<file path="src/rtl/ringbuffer_ctrl.sv">
// Pointer and occupancy controller for a power-of-two ring buffer held in external dual-port RAM.
// Tracks write/read pointers and a fill level, with selectable overflow handling and sticky error status.
module ringbuffer_ctrl #(
    parameter int BITS        = 7,
    parameter int AFULL_LEVEL = (1 << BITS) - 8,
    parameter bit OVERWRITE   = 1'b0
) (
    input  logic            clk,
    input  logic            reset,
    input  logic            write_done,
    input  logic            read_done,
    input  logic            clear,
    output logic [BITS-1:0] write_addr,
    output logic [BITS-1:0] read_addr,
    output logic [BITS:0]   level,
    output logic            empty,
    output logic            full,
    output logic            almost_full,
    output logic            overflow,
    output logic            underflow,
    output logic [7:0]      drop_count
);

    localparam logic [BITS:0]   DEPTH     = {1'b1, {BITS{1'b0}}};
    localparam logic [BITS:0]   AFULL_THR = (BITS+1)'(AFULL_LEVEL);
    localparam logic [BITS-1:0] PTR_ONE   = BITS'(1);
    localparam logic [BITS:0]   LVL_ONE   = (BITS+1)'(1);

    logic [BITS-1:0] wptr_q, wptr_d;
    logic [BITS-1:0] rptr_q, rptr_d;
    logic [BITS:0]   level_q, level_d;
    logic            ovf_q, ovf_d;
    logic            unf_q, unf_d;
    logic [7:0]      drop_q, drop_d;
    logic            is_full, is_empty;

    function automatic logic [7:0] sat_inc(input logic [7:0] v);
        return (v == 8'hFF) ? v : v + 8'd1;
    endfunction

    assign is_full  = (level_q == DEPTH);
    assign is_empty = (level_q == '0);

    always_comb begin
        wptr_d  = wptr_q;
        rptr_d  = rptr_q;
        level_d = level_q;
        ovf_d   = ovf_q;
        unf_d   = unf_q;
        drop_d  = drop_q;
        if (clear) begin
            wptr_d  = '0;
            rptr_d  = '0;
            level_d = '0;
            ovf_d   = 1'b0;
            unf_d   = 1'b0;
            drop_d  = '0;
        end else begin
            unique case ({write_done, read_done})
                2'b10: begin
                    if (!is_full) begin
                        wptr_d  = wptr_q + PTR_ONE;
                        level_d = level_q + LVL_ONE;
                    end else begin
                        ovf_d  = 1'b1;
                        drop_d = sat_inc(drop_q);
                        // Overwrite mode sacrifices the oldest entry so the level stays pinned at full.
                        if (OVERWRITE) begin
                            wptr_d = wptr_q + PTR_ONE;
                            rptr_d = rptr_q + PTR_ONE;
                        end
                    end
                end
                2'b01: begin
                    if (!is_empty) begin
                        rptr_d  = rptr_q + PTR_ONE;
                        level_d = level_q - LVL_ONE;
                    end else begin
                        unf_d = 1'b1;
                    end
                end
                2'b11: begin
                    // Empty: the write lands but there was nothing for the read to consume.
                    wptr_d = wptr_q + PTR_ONE;
                    if (is_empty) begin
                        level_d = LVL_ONE;
                        unf_d   = 1'b1;
                    end else begin
                        rptr_d = rptr_q + PTR_ONE;
                    end
                end
                default: ;
            endcase
        end
    end

    always_ff @(posedge clk or negedge reset) begin
        if (!reset) begin
            wptr_q  <= '0;
            rptr_q  <= '0;
            level_q <= '0;
            ovf_q   <= 1'b0;
            unf_q   <= 1'b0;
            drop_q  <= '0;
        end else begin
            wptr_q  <= wptr_d;
            rptr_q  <= rptr_d;
            level_q <= level_d;
            ovf_q   <= ovf_d;
            unf_q   <= unf_d;
            drop_q  <= drop_d;
        end
    end

    assign write_addr  = wptr_q;
    assign read_addr   = rptr_q;
    assign level       = level_q;
    assign empty       = is_empty;
    assign full        = is_full;
    assign almost_full = (level_q >= AFULL_THR);
    assign overflow    = ovf_q;
    assign underflow   = unf_q;
    assign drop_count  = drop_q;

endmodule
</file>
<file path="config.mk">
export PLATFORM = ihp-sg13g2
export DESIGN_NAME = ringbuffer_ctrl
export DESIGN_NICKNAME = d
export VERILOG_FILES = /design/src/rtl/ringbuffer_ctrl.sv
export SDC_FILE = /design/constraint.sdc
export NUM_CORES = 1
export LEC_CHECK = 0
export ABC_CLOCK_PERIOD_IN_PS = 1600
export BUFFER_PORTS_ARGS = -buffer_cell sg13g2_buf_2
export CAP_MARGIN = 0
export CELL_PAD_IN_SITES_DETAIL_PLACEMENT = 0
export CELL_PAD_IN_SITES_GLOBAL_PLACEMENT = 1
export CORE_MARGIN = 20
export CORE_UTILIZATION = 44
export DETAILED_ROUTE_END_ITERATION = 16
export PLACE_DENSITY = 0.83
export SYNTH_ARGS = -nofsm -noshare
export SYNTH_HDL_FRONTEND = slang
export SYNTH_SLANG_ARGS = --single-unit
</file>
<file path="constraint.sdc">
create_clock -name clk -period 1.6 [get_ports clk]
set_input_delay 0.08 -clock clk [delete_from_list [all_inputs] [get_ports clk]]
set_output_delay 0.08 -clock clk [all_outputs]
set_load 0.005 [all_outputs]
</file>
<file path="ihp-sg13g2_excerpts/config.mk">
# Excerpt of ihp-sg13g2/config.mk
# The design's config.mk overrides what is set with ?=.
export DONT_USE_CELLS += \
sg13g2_lgcp_1 \
sg13g2_sighold \
sg13g2_slgcp_1 \
sg13g2_dfrbp_2
export IO_PLACER_V ?= Metal2
export IO_PLACER_H ?= Metal3
export MIN_ROUTING_LAYER    ?= Metal2
export MAX_ROUTING_LAYER    ?= Metal5
</file>
<file path="ihp-sg13g2_excerpts/tech.lef">
# Excerpt of ihp-sg13g2/lef/sg13g2_tech.lef
LAYER Metal1
  TYPE ROUTING ;
  DIRECTION HORIZONTAL ;
  PITCH 0.42 ;
  WIDTH 0.16 ;
END Metal1
LAYER Metal2
  TYPE ROUTING ;
  DIRECTION VERTICAL ;
  PITCH 0.48 ;
  WIDTH 0.20 ;
END Metal2
LAYER Metal3
  TYPE ROUTING ;
  DIRECTION HORIZONTAL ;
  PITCH 0.42 ;
  WIDTH 0.20 ;
END Metal3
LAYER Metal4
  TYPE ROUTING ;
  DIRECTION VERTICAL ;
  PITCH 0.48 ;
  WIDTH 0.20 ;
END Metal4
LAYER Metal5
  TYPE ROUTING ;
  DIRECTION HORIZONTAL ;
  PITCH 0.42 ;
  WIDTH 0.20 ;
END Metal5
# Excerpt of ihp-sg13g2/lef/sg13g2_stdcell.lef
SITE CoreSite
  CLASS CORE ;
  SIZE 0.48 BY 3.78 ;
END CoreSite
</file>
<file path="ihp-sg13g2_excerpts/setRC.tcl">
# Excerpt of ihp-sg13g2/setRC.tcl
# kohm/um and pF/um, for estimates until the routed wires are extracted.
set_layer_rc -layer Metal2 -resistance 2.53519E-03 -capacitance 1.69121E-04
set_layer_rc -layer Metal3 -resistance 1.54329E-03 -capacitance 1.82832E-04
set_layer_rc -layer Metal4 -resistance 6.31424E-04 -capacitance 1.66454E-04
set_layer_rc -layer Metal5 -resistance 6.84051E-04 -capacitance 8.57431E-05
set_wire_rc -signal -resistance 2.07259E-03 -capacitance 1.73072E-04
set_wire_rc -clock -resistance 2.48603E-03 -capacitance 1.44812E-04
</file>
<file path="ihp-sg13g2_excerpts/cells.lib">
/* Parts of the Liberty data used for synthesis and timing (excerpt, values as in the source).
   Cells: for some kinds of gate, the type with the most total area after synthesis (run 1). Some
   cells of the worst setup path after layout (run 1) are included. Some of that path's arcs have
   their delay table, with only the index points near the path's slews and loads. Of an arc's
   conditions, only those that set its delay on the path are kept. Everything else is left out. */
/* ihp-sg13g2/lib/sg13g2_stdcell_typ_1p20V_25C.lib */
library (sg13g2_stdcell_typ_1p20V_25C) {
  delay_model : table_lookup;
  capacitive_load_unit (1,pf);
  leakage_power_unit : "1pW";
  time_unit : "1ns";
  voltage_unit : "1V";
  nom_temperature : 25;
  nom_voltage : 1.2;
  operating_conditions (sg13g2_stdcell_typ_1p20V_25C) {
    process : 1;
    temperature : 25;
    voltage : 1.2;
  }
  lu_table_template (TIMING_DELAY_7x7ds1) {
    variable_1 : input_net_transition;
    variable_2 : total_output_net_capacitance;
  }
  cell (sg13g2_a21o_1) {
    area : 12.7008;
    pin (X) {
      direction : "output";
      function : "((A1*A2)+B1)";
      timing () {
        related_pin : "A2";
        timing_sense : positive_unate;
        timing_type : combinational;
        when : "!B1";
        cell_fall (TIMING_DELAY_7x7ds1) {
          index_1 ("0.0186, 0.0966");
          index_2 ("0.001, 0.0234");
          values ( \
            "0.100553, 0.165033", \
            "0.131804, 0.196942" \
          );
        }
      }
    }
    pin (A1) {
      direction : "input";
      capacitance : 0.00271758;
    }
    pin (A2) {
      direction : "input";
      capacitance : 0.00280734;
    }
    pin (B1) {
      direction : "input";
      capacitance : 0.00263163;
    }
  }
  cell (sg13g2_buf_1) {
    area : 7.2576;
    pin (X) {
      direction : "output";
      function : "A";
      timing () {
        related_pin : "A";
        timing_sense : positive_unate;
        timing_type : combinational;
        cell_rise (TIMING_DELAY_7x7ds1) {
          index_1 ("0.0966, 0.174, 0.3294");
          index_2 ("0.001, 0.0234, 0.039, 0.0648");
          values ( \
            "0.0829743, 0.149228, 0.192875, 0.26469", \
            "0.103788, 0.170779, 0.214343, 0.286279", \
            "0.132908, 0.202704, 0.246186, 0.317797" \
          );
        }
      }
    }
    pin (A) {
      direction : "input";
      capacitance : 0.00226339;
    }
  }
  cell (sg13g2_dfrbpq_1) {
    area : 48.9888;
    cell_leakage_power : 510.516;
    pin (Q) {
      direction : "output";
      function : "IQ";
    }
    pin (CLK) {
      direction : "input";
      capacitance : 0.00276968;
    }
    pin (D) {
      direction : "input";
      capacitance : 0.00141962;
    }
    pin (RESET_B) {
      direction : "input";
      capacitance : 0.00508666;
    }
    ff (IQ,IQN) {
      clear : "RESET_B'";
      clocked_on : "CLK";
      next_state : "D";
    }
  }
  cell (sg13g2_nand2_1) {
    area : 7.2576;
    pin (Y) {
      direction : "output";
      function : "!(A*B)";
      timing () {
        related_pin : "B";
        timing_sense : negative_unate;
        timing_type : combinational;
        cell_fall (TIMING_DELAY_7x7ds1) {
          index_1 ("0.174, 0.3294, 0.6408");
          index_2 ("0.001, 0.0234");
          values ( \
            "0.0739712, 0.196359", \
            "0.0923331, 0.247586", \
            "0.116725, 0.327295" \
          );
        }
      }
    }
    pin (A) {
      direction : "input";
      capacitance : 0.00288593;
    }
    pin (B) {
      direction : "input";
      capacitance : 0.00297812;
    }
  }
  cell (sg13g2_nor2_1) {
    area : 7.2576;
    cell_leakage_power : 82.9235;
    pin (Y) {
      direction : "output";
      function : "!(A+B)";
    }
    pin (A) {
      direction : "input";
      capacitance : 0.00304068;
    }
    pin (B) {
      direction : "input";
      capacitance : 0.00291906;
    }
  }
  cell (sg13g2_o21ai_1) {
    area : 9.072;
    pin (Y) {
      direction : "output";
      function : "!((A1+A2)*B1)";
      timing () {
        related_pin : "A1";
        timing_sense : negative_unate;
        timing_type : combinational;
        cell_fall (TIMING_DELAY_7x7ds1) {
          index_1 ("0.0966, 0.174");
          index_2 ("0.001, 0.0234");
          values ( \
            "0.0732122, 0.176555", \
            "0.089886, 0.206298" \
          );
        }
      }
    }
    pin (A1) {
      direction : "input";
      capacitance : 0.00337155;
    }
    pin (A2) {
      direction : "input";
      capacitance : 0.0033406;
    }
    pin (B1) {
      direction : "input";
      capacitance : 0.00320963;
    }
  }
  cell (sg13g2_xor2_1) {
    area : 14.5152;
    cell_leakage_power : 184.817;
    pin (X) {
      direction : "output";
      function : "(A^B)";
    }
    pin (A) {
      direction : "input";
      capacitance : 0.00574527;
    }
    pin (B) {
      direction : "input";
      capacitance : 0.00513561;
    }
  }
}
</file>
=== Yosys cells after proc, flatten, opt, wreduce, memory -nomap -nowiden ===
Cells that the tools add are included.

* Input port bits: 5
* Bits in registers: 32
* Word-level logic and storage cells: 57

* Reduce and logical (&&, ||, !) cells: 14
* Muxes and demuxes: 21
* Order comparisons: 1
* Eq/ne operators: 10
* Add/subtract/negate cells: 5

{| class="wikitable"
|+ Operators with widths
! kind !! number
|-
| 8-bit two-way mux || 8
|-
| 7-bit two-way mux || 5
|-
| 8-bit case mux with 3 select lines || 1
|-
| 8-bit by 1-bit adder with 8-bit output, second input constant || 2
|-
| 8-bit == test, second input constant || 2
|-
| 7-bit by 1-bit adder with 7-bit output, second input constant || 2
|-
| 7-bit case mux with 2 select lines || 1
|-
| 3-bit inequality test, second input constant || 3
|-
| 8-bit by 7-bit greater-or-equal comparator with 1-bit output, second input constant || 1
|-
| 8-bit zero test || 1
|-
| 2-bit AND reduction || 4
|-
| 2-bit nonzero test || 4
|-
| 8-bit by 1-bit subtractor with 8-bit output, second input constant || 1
|-
| 1-bit two-way mux || 6
|-
| 2-bit == test, second input constant || 2
|-
| 2-bit inequality test, second input constant || 2
|-
| 4-bit AND reduction || 1
|-
| 4-bit nonzero test || 1
|-
| 3-bit AND reduction || 1
|-
| 3-bit nonzero test || 1
|-
| 2-bit by 1-bit == test with 1-bit output, second input constant || 1
|-
| 2-bit OR reduction || 1
|}

=== Depth between registers and ports, before layout ===
Gate-level depths: netlist (run 1).

* Word-level depth: 5
* Depth in mapped cells: 7
* Mapped depth without buffers: 5

=== Least setup slack after synthesis (run 1) ===
Ideal clock, no wire load.

* Kind: register to register
* Start point: register level_q[3], in the netlist level[3]
* End point: register drop_q[4], in the netlist drop_count[4]
* Required time: 1.483 ns
* Buffers on the path: 2
* Period minus slack after synthesis: 1.257 ns
* Setup slack: 0.343 ns
* Arrival: 1.140 ns
* Stages on the path, launching flop included: 8
* Cells stage by stage: dfrbpq_1 -> buf_8 -> nor4_2 -> nand4_1 -> buf_2 -> nor3_1 -> mux2_1 -> and2_1

* Longest elaborated chain between the ends: 3

{| class="wikitable"
|+ RTL lines
! what !! RTL line !! text
|-
| start, declared || 31 || <nowiki>logic [BITS:0] level_q, level_d;</nowiki>
|-
| start signal, assigned || 108 || <nowiki>level_q <= level_d;</nowiki>
|-
| 8-bit == test || 41 || <nowiki>assign is_full = (level_q == DEPTH);</nowiki>
|-
| 2-bit nonzero test (no line) || n/a ||
|-
| 3-bit AND reduction (no line) || n/a ||
|-
| end signal, assigned || 111 || <nowiki>drop_q <= drop_d;</nowiki>
|-
| end, declared || 34 || <nowiki>logic [7:0] drop_q, drop_d;</nowiki>
|}

Every way passes these cells.
A chain may end at the register's enable or synchronous reset.

=== Worst setup path after layout (run 1) ===
* Start point: register level_q[0], in the netlist level[0]
* End point: register level_q[3], in the netlist level[3]

* Longest elaborated chain between the ends: 4
* Elaborated cells between the ends (all ways): 12
* Classes of those cells: add/sub (2); eq/ne (4); mux (4); reduce/logical (2)

{| class="wikitable"
|+ RTL lines
! what !! RTL line !! text
|-
| 8-bit by 1-bit subtractor with 8-bit output or 8-bit by 1-bit adder with 8-bit output (tied branches) || 77, 63 ||
|-
| 8-bit two-way mux (on tied branches) || 75, 61 ||
|-
| 8-bit case mux with 3 select lines || 59 || <nowiki>unique case ({write_done, read_done})</nowiki>
|-
| 8-bit two-way mux || 51 || <nowiki>if (clear) begin</nowiki>
|}

Several ways; a longest one is shown, not always the timed one. The select of a mux whose other input is x is not followed.

=== Use of the excerpt's cells after synthesis (run 1) ===
{| class="wikitable"
|+ Instances and area
! cell type !! number !! total area (um^2)
|-
| dfrbpq_1 || 32 || 1567.6
|-
| xor2_1 || 14 || 203.2
|-
| nor2_1 || 26 || 188.7
|-
| o21ai_1 || 15 || 136.1
|-
| a21o_1 || 6 || 76.2
|-
| nand2_1 || 10 || 72.6
|-
| buf_1 || 5 || 36.3
|-
| other types (21) || 108 || 1092.3
|-
| total || 216 || 3373.0
|}

=== Slew, load and delay along the final worst setup path (run 1) ===
Extracted parasitics: loads include the wires, and delays are computed at the effective capacitance, not at the whole load.

* Kind: register to register
* Clock arrival at the launching flip-flop: 0.2280 ns

{| class="wikitable"
|+ Arcs
! cell type !! pins !! edge in and out !! input wire delay (ns) !! slew at the input (ns) !! load capacitance (pF) !! arc delay (ns)
|-
| dfrbpq_1 || CLK->Q || rise->fall || 0.0000 || 0.0428 || 0.0308 || 0.2370
|-
| nor3_1 || A->Y || fall->rise || 0.0002 || 0.0997 || 0.0292 || 0.3543
|-
| nand2_1 || B->Y || rise->fall || 0.0003 || 0.3869 || 0.0138 || 0.1910
|-
| o21ai_1 || A1->Y || fall->rise || 0.0001 || 0.1417 || 0.0058 || 0.1417
|-
| buf_1 || A->X || rise->rise || 0.0000 || 0.1004 || 0.0334 || 0.1781
|-
| o21ai_1 || A1->Y || rise->fall || 0.0004 || 0.1420 || 0.0053 || 0.1042
|-
| a21o_1 || A2->X || fall->fall || 0.0000 || 0.0628 || 0.0022 || 0.1217
|}

* Arrival: 1.5570 ns
* Required time: 1.7130 ns
* Setup slack: 0.1559 ns

==> out/metrics.csv, run 1 <==
metric;value;unit
multiplexer area fraction after synthesis;1.72;%
Worst slew margin;84.6;%
main combinational cell family by area after synthesis;simple AND/OR/NAND/NOR gates;
Core Box Area;7260;um^2
Starting Density;46.4;%
Final min period;1440;ps
Tap Count;0;
synthesized flop and latch total;32;
simple-gate share of the synthesized area;27.9;%
Die Area;16300;um^2
Post-CTS Setup Bufs;0;
Syn Nets;221;
critical path class;flop to flop;
Max Slew Vio Count;0;
DP HPWL;4740;um
initial DRC count;90;
Avg Synthesized Cell Area;15.6;um^2
Multi-input gate area;1620;um^2
netlist area before placement;3370;um^2
Total GRT Usage;5.65;%
Final ANT Viol Nets;0;
most frequent CP cell;o21ai_1;
reg2reg path depth;6;
H-Tree Level Count;3;
Leak;227;nW
number of diodes;0;
GRT overflow;0;
layout cell share with drive strength beyond 1;19.0;%
reg2reg end;level[3];
Final Cycle Share;90.3;%
largest net degree at the start of global routing;9;
post-synthesis xor/xnor area fraction;8.61;%
RSZ-0062 raised after global routing;no;
Reg clk slew, reported paths;40;ps
wire length per cell;22.6;um
flop-to-flop setup slack;160;ps
Worst Hold Path EP;overflow;
Peak VDD IR;4930;uV
max_cap viols;0;
power per cell area;459;nW/um^2
pre-CTS setup slack;194;ps
final WL;6180;um
# setup viols final;0;
Vias;1601;
PortBufs;39;
crit path buf inv count;1;
hold path depth;2;
Crit path required time;1710;ps
crit-path leading delay family;simple AND/OR/NAND/NOR gates;
Final Skew;8.87;ps
Top Ports;40;
Setup TNS;0;ps
TritonRoute pass-1 iters;4;
Hold Crit Class;input pin to flop;
CTS Sinks;32;
register area;1570;um^2
cts bufs inserted;9;
Chip Height;128;um
post-cts resize count;0;
Clock Path Buffers;2;
Compound-Gate Fraction of Synth Area;9.84;%
Final GP Congestion;0.491;
Hold Crit Start;clear;
run status;finished clean;
Max Freq;692;MHz
vias in the first global route;1695;
Area Growth Syn to Fin;15.7;%
initial antenna violation count;0;
Netlist cell types;28;
Post-route DRC;0;
Final Hold Fails;0;
first-pass GRT wire length;10100;um
Setup WS post-layout;156;ps
max-fanout violation count;0;
FF-to-FF Start;level[0];
startpoint types;flop;
Seq/Total Area, Yosys;46.5;%
# fillers;419;
vias per cell;5.84;
Synth warnings;1;
max incr delay on CP;350;ps
crit-path cells;nor3_1 > nand2_1 > o21ai_1 > buf_1 > o21ai_1 > a21o_1;
Max FO, Critical Path;8;
CP arrival;1560;ps
critical path's slowest cell;nor3_1;
# hold bufs at CTS;0;
Die Wd;128;um
Worst-Skew Late Latency;230;ps
Synth Instances;216;
CP Capture Type;flop;
CTS tree;built;
CTS root buf;buf_4;
actual slew at the worst max-slew pin;387;ps
fin nets;281;
Row Count;22;
==> state kept, by name, indices dropped and copies added, names as in the netlist <==
| signal | flops |
|---|---|
| drop_count | 8 |
| level | 8 |
| write_addr | 7 |
| read_addr | 7 |
| overflow | 1 |
| underflow | 1 |
==> cells in the mapped netlist <==
library cell | number | share of area (%)
dfrbpq_1 | 32 | 46
nor2_1 | 26 | 5.6
nor3_1 | 15 | 4.0
o21ai_1 | 15 | 4.0
xor2_1 | 14 | 6.0
inv_1 | 11 | 1.8
a21oi_1 | 10 | 2.7
nand2_1 | 10 | 2.2
and2_1 | 8 | 2.2
nand3_1 | 8 | 2.2
buf_2 | 7 | 1.9
nand4_1 | 7 | 2.3
nor2b_1 | 7 | 1.9
a21o_1 | 6 | 2.3
nand2b_1 | 6 | 1.6
xnor2_1 | 6 | 2.6
buf_1 | 5 | 1.1
nor4_1 | 5 | 1.6
or2_1 | 4 | 1.1
nand3b_1 | 3 | 1.1
and3_1 | 2 | 0.75
and4_1 | 2 | 0.86
mux2_2 | 2 | 1.2
a21oi_2 | 1 | 0.43
a221oi_1 | 1 | 0.43
buf_8 | 1 | 0.70
mux2_1 | 1 | 0.54
nor4_2 | 1 | 0.65
==> cell families after synthesis <==
| group | after synthesis |
|---|---|
| AOI/OAI and AO/OA | 33 |
| and+or+nand+nor | 104 |
| muxes | 3 |
| xor gates and xnor gates | 20 |
| buffers and inverters | 24 |
| DFF | 32 |
==> worst max-delay path by stage <==
stage	start	cells past startpoint	slack [ps]	to
2_1_floorplan	level[3]	7	340	drop_count[4]
3_3_place_gp	level[0]	6	270	drop_count[6]
3_5_place_dp	level[0]	6	190	level[4]
4_1_cts	level[0]	6	170	drop_count[6]
5_1_grt	level[0]	6	20	drop_count[6]
6_report	level[0]	6	160	level[3]
==> power breakdown <==
part / internal, mW / switching, mW / total (mW)
sequential: 1.13 / 0.0275 / 1.15
clock: 0.205 / 0.186 / 0.391
combinational: 0.107 / 0.137 / 0.244
==> metrics by stage <==
stage	total power [mW]	std cells	area [um^2]	hold WS, ps	utilization (%)
3_5_place_dp	1.41	265	3770	246	51.9
5_1_grt	1.87	274	3900	7.53	53.7
6_report	1.79	274	3900	13.4	53.7
2_1_floorplan	1.32	216	3370	177	-
3_3_place_gp	1.41	265	3770	254	51.9
4_1_cts	1.80	274	3900	6.47	53.7
==> layer usage <==
layer   track usage [%]  wire [um]  vias to the layer above
Metal4                0         73                        0
Metal2             14.1       3280                      699
Metal3             9.13       2820                       22
Metal1                -          -                      880
Metal5                0          0                        -
==> final cells by class <==
type	instances	area share, %
clock buffer	9	3.35
inverter	11	1.53
multi-input combinational	160	41.6
sequential	32	40.2
timing repair buffer	62	13.3
==> placed cells by master (no fill, tap or decap), types with 8 or more instances in the layout <==
cell,Yosys,layout
a21oi_1,10,10
nor3_1,15,15
nor2_1,26,26
buf_1,5,23
nand3_1,8,8
o21ai_1,15,15
and2_1,8,8
buf_2,7,39
xor2_1,14,14
dfrbpq_1,32,32
buf_4,0,9
nand2_1,10,10
inv_1,11,11
(Power assumes the default switching activity.)
==> run 2: changes to the inputs <==
PLACE_DENSITY = not set   (was 0.83)
PLACE_DENSITY_LB_ADDON = 0.1   (was not set)
==> out/metrics.csv, run 2 (synthesis results as in run 1) <==
metric;value;unit;change
Setup TNS;0;ps;unchanged
Max Slew Vio Count;0;;unchanged
fin nets;285;;was 281
Core Box Area;7260;um^2;unchanged
Clock Path Buffers;2;;unchanged
critical path class;flop to flop;;unchanged
layout cell share with drive strength beyond 1;19.4;%;was 19.0%
initial DRC count;37;;was 90
TritonRoute pass-1 iters;4;;unchanged
CTS Sinks;32;;unchanged
commonest cells after routing, fill and taps aside;40 x buf_2, 32 x dfrbpq_1, 26 x nor2_1;;was 39 x buf_2, 32 x dfrbpq_1, 26 x nor2_1
# fillers;431;;was 419
Reg clk slew, reported paths;40;ps;about the same
Starting Density;46.4;%;unchanged
CP Capture Type;flop;;unchanged
Top Ports;40;;unchanged
PortBufs;39;;unchanged
DP HPWL;4780;um;was 4740 um
critical path's slowest cell;nor4_2;;was nor3_1
RSZ-0062 raised after global routing;no;;unchanged
post-route core utilization;54.3;%;was 53.7%
startpoint types;flop;;unchanged
Final Cycle Share;86.7;%;was 90.3%
Area Growth Syn to Fin;17.1;%;was 15.7%
Tap Count;0;;unchanged
commonest non-fill, non-tap cell in the layout;buf_2;;unchanged
Final min period;1390;ps;was 1440 ps
first-pass GRT wire length;9700;um;was 10100 um
power per cell area;455;nW/um^2;was 459 nW/um^2
actual slew at the worst max-slew pin;317;ps;was 387 ps
Crit path required time;1700;ps;was 1710 ps
Final Hold Fails;0;;unchanged
Total GRT Usage;5.46;%;was 5.65%
final WL;6230;um;was 6180 um
GRT overflow;0;;unchanged
run status;finished clean;;unchanged
cts bufs inserted;9;;unchanged
# setup viols final;0;;unchanged
Peak VDD IR;3770;uV;was 4930 uV
Worst-Skew Late Latency;220;ps;was 230 ps
Die Wd;128;um;unchanged
Final ANT Viol Nets;0;;unchanged
Power, Total;1.80;mW;was 1.79 mW
Hold Crit Class;input pin to asynchronous set/reset pin;;was input pin to flop
CTS root buf;buf_4;;unchanged
Final GP Congestion;0.503;;was 0.491
max_cap viols;0;;unchanged
Hold WS;87.8;ps;was 13.4 ps
vias in the first global route;1617;;was 1695
Max Freq;721;MHz;was 692 MHz
vias per cell;5.81;;was 5.84
Vias;1614;;was 1601
CTS tree;built;;unchanged
Die Area;16300;um^2;unchanged
largest net degree at the start of global routing;9;;unchanged
Max FO, Critical Path;8;;unchanged
max incr delay on CP;270;ps;was 350 ps
initial antenna violation count;0;;unchanged
Leak;223;nW;was 227 nW
Chip Height;128;um;unchanged
max-fanout violation count;0;;unchanged
crit-path cells;nor4_2 > nand4_1 > buf_1 > nor3_1 > a21oi_1 > nor2b_1;;was nor3_1 > nand2_1 > o21ai_1 > buf_1 > o21ai_1 > a21o_1
H-Tree Level Count;3;;unchanged
Post-route DRC;0;;unchanged
CP arrival;1490;ps;was 1560 ps
Final Skew;4.61;ps;was 8.87 ps
wire length per cell;22.4;um;was 22.6 um
FF-to-FF Start;level[1];;was level[0]
Row Count;22;;unchanged
number of diodes;0;;unchanged
Critical path origin;level[1];;was level[0]
Worst slew margin;87.4;%;was 84.6%
[run 2: cell count changes in the layout (fill, tap and decap cells not counted), sizes merged]
cell / delta
buf: +3
dlygate4sd3: +1
[run 2: what timing repair did]
action,in CTS,in global routing
endpoints found under the setup margin,0,6
setup buffers,0,2
hold buffers,0,1
hold endpoints to repair,0,1
gates resized for setup,0,0
[run 2: critical path, delay by kind of cell, from the launching register on]
kind / cells / cell delay [ps]
compound gates: 1 / 120
simple gates: 4 / 760
buf+inv: 1 / 150
flops: 1 / 240
[run 2: per-stage QoR]
stage                     instances  setup slack, ps  area, um^2
final                           278              213        3950
after CTS                       275              133        3910
after global routing            278             45.4        3950
after global placement          266              204        3780
after detailed placement        266              147        3780
after floorplan                 216              343        3370
[run 2: metal layers]
layer,vias to the layer above,routed length (um),track usage [%]
Metal5,-,0,0
Metal4,0,104,0
Metal3,23,2930,9.46
Metal2,708,3200,12.7
Metal1,883,-,-
[run 2: worst paths after layout]
check,to,cells past startpoint,slack [ps]
worst min register to register,overflow,2,300
worst max-delay path,drop_count[6],6,210
max in group asynchronous,level[6],3,1000
worst max register to register,drop_count[6],6,210
worst min-delay path,drop_count[3],1,90
min in group clk,underflow,4,210
[run 2: where the power goes]
part	switching [mW]	internal [mW]
Clock	0.180	0.205
Sequential	0.0265	1.13
Combinational	0.141	0.117
[run 2: cell type report]
type	instances	area (um^2)	share of cell area (%)
multi-input cells	160	1620	41.1
flip-flops and latches	32	1570	39.7
repair buffers	66	568	14.4
clock buffers	9	131	3.31
inverters	11	59.9	1.52
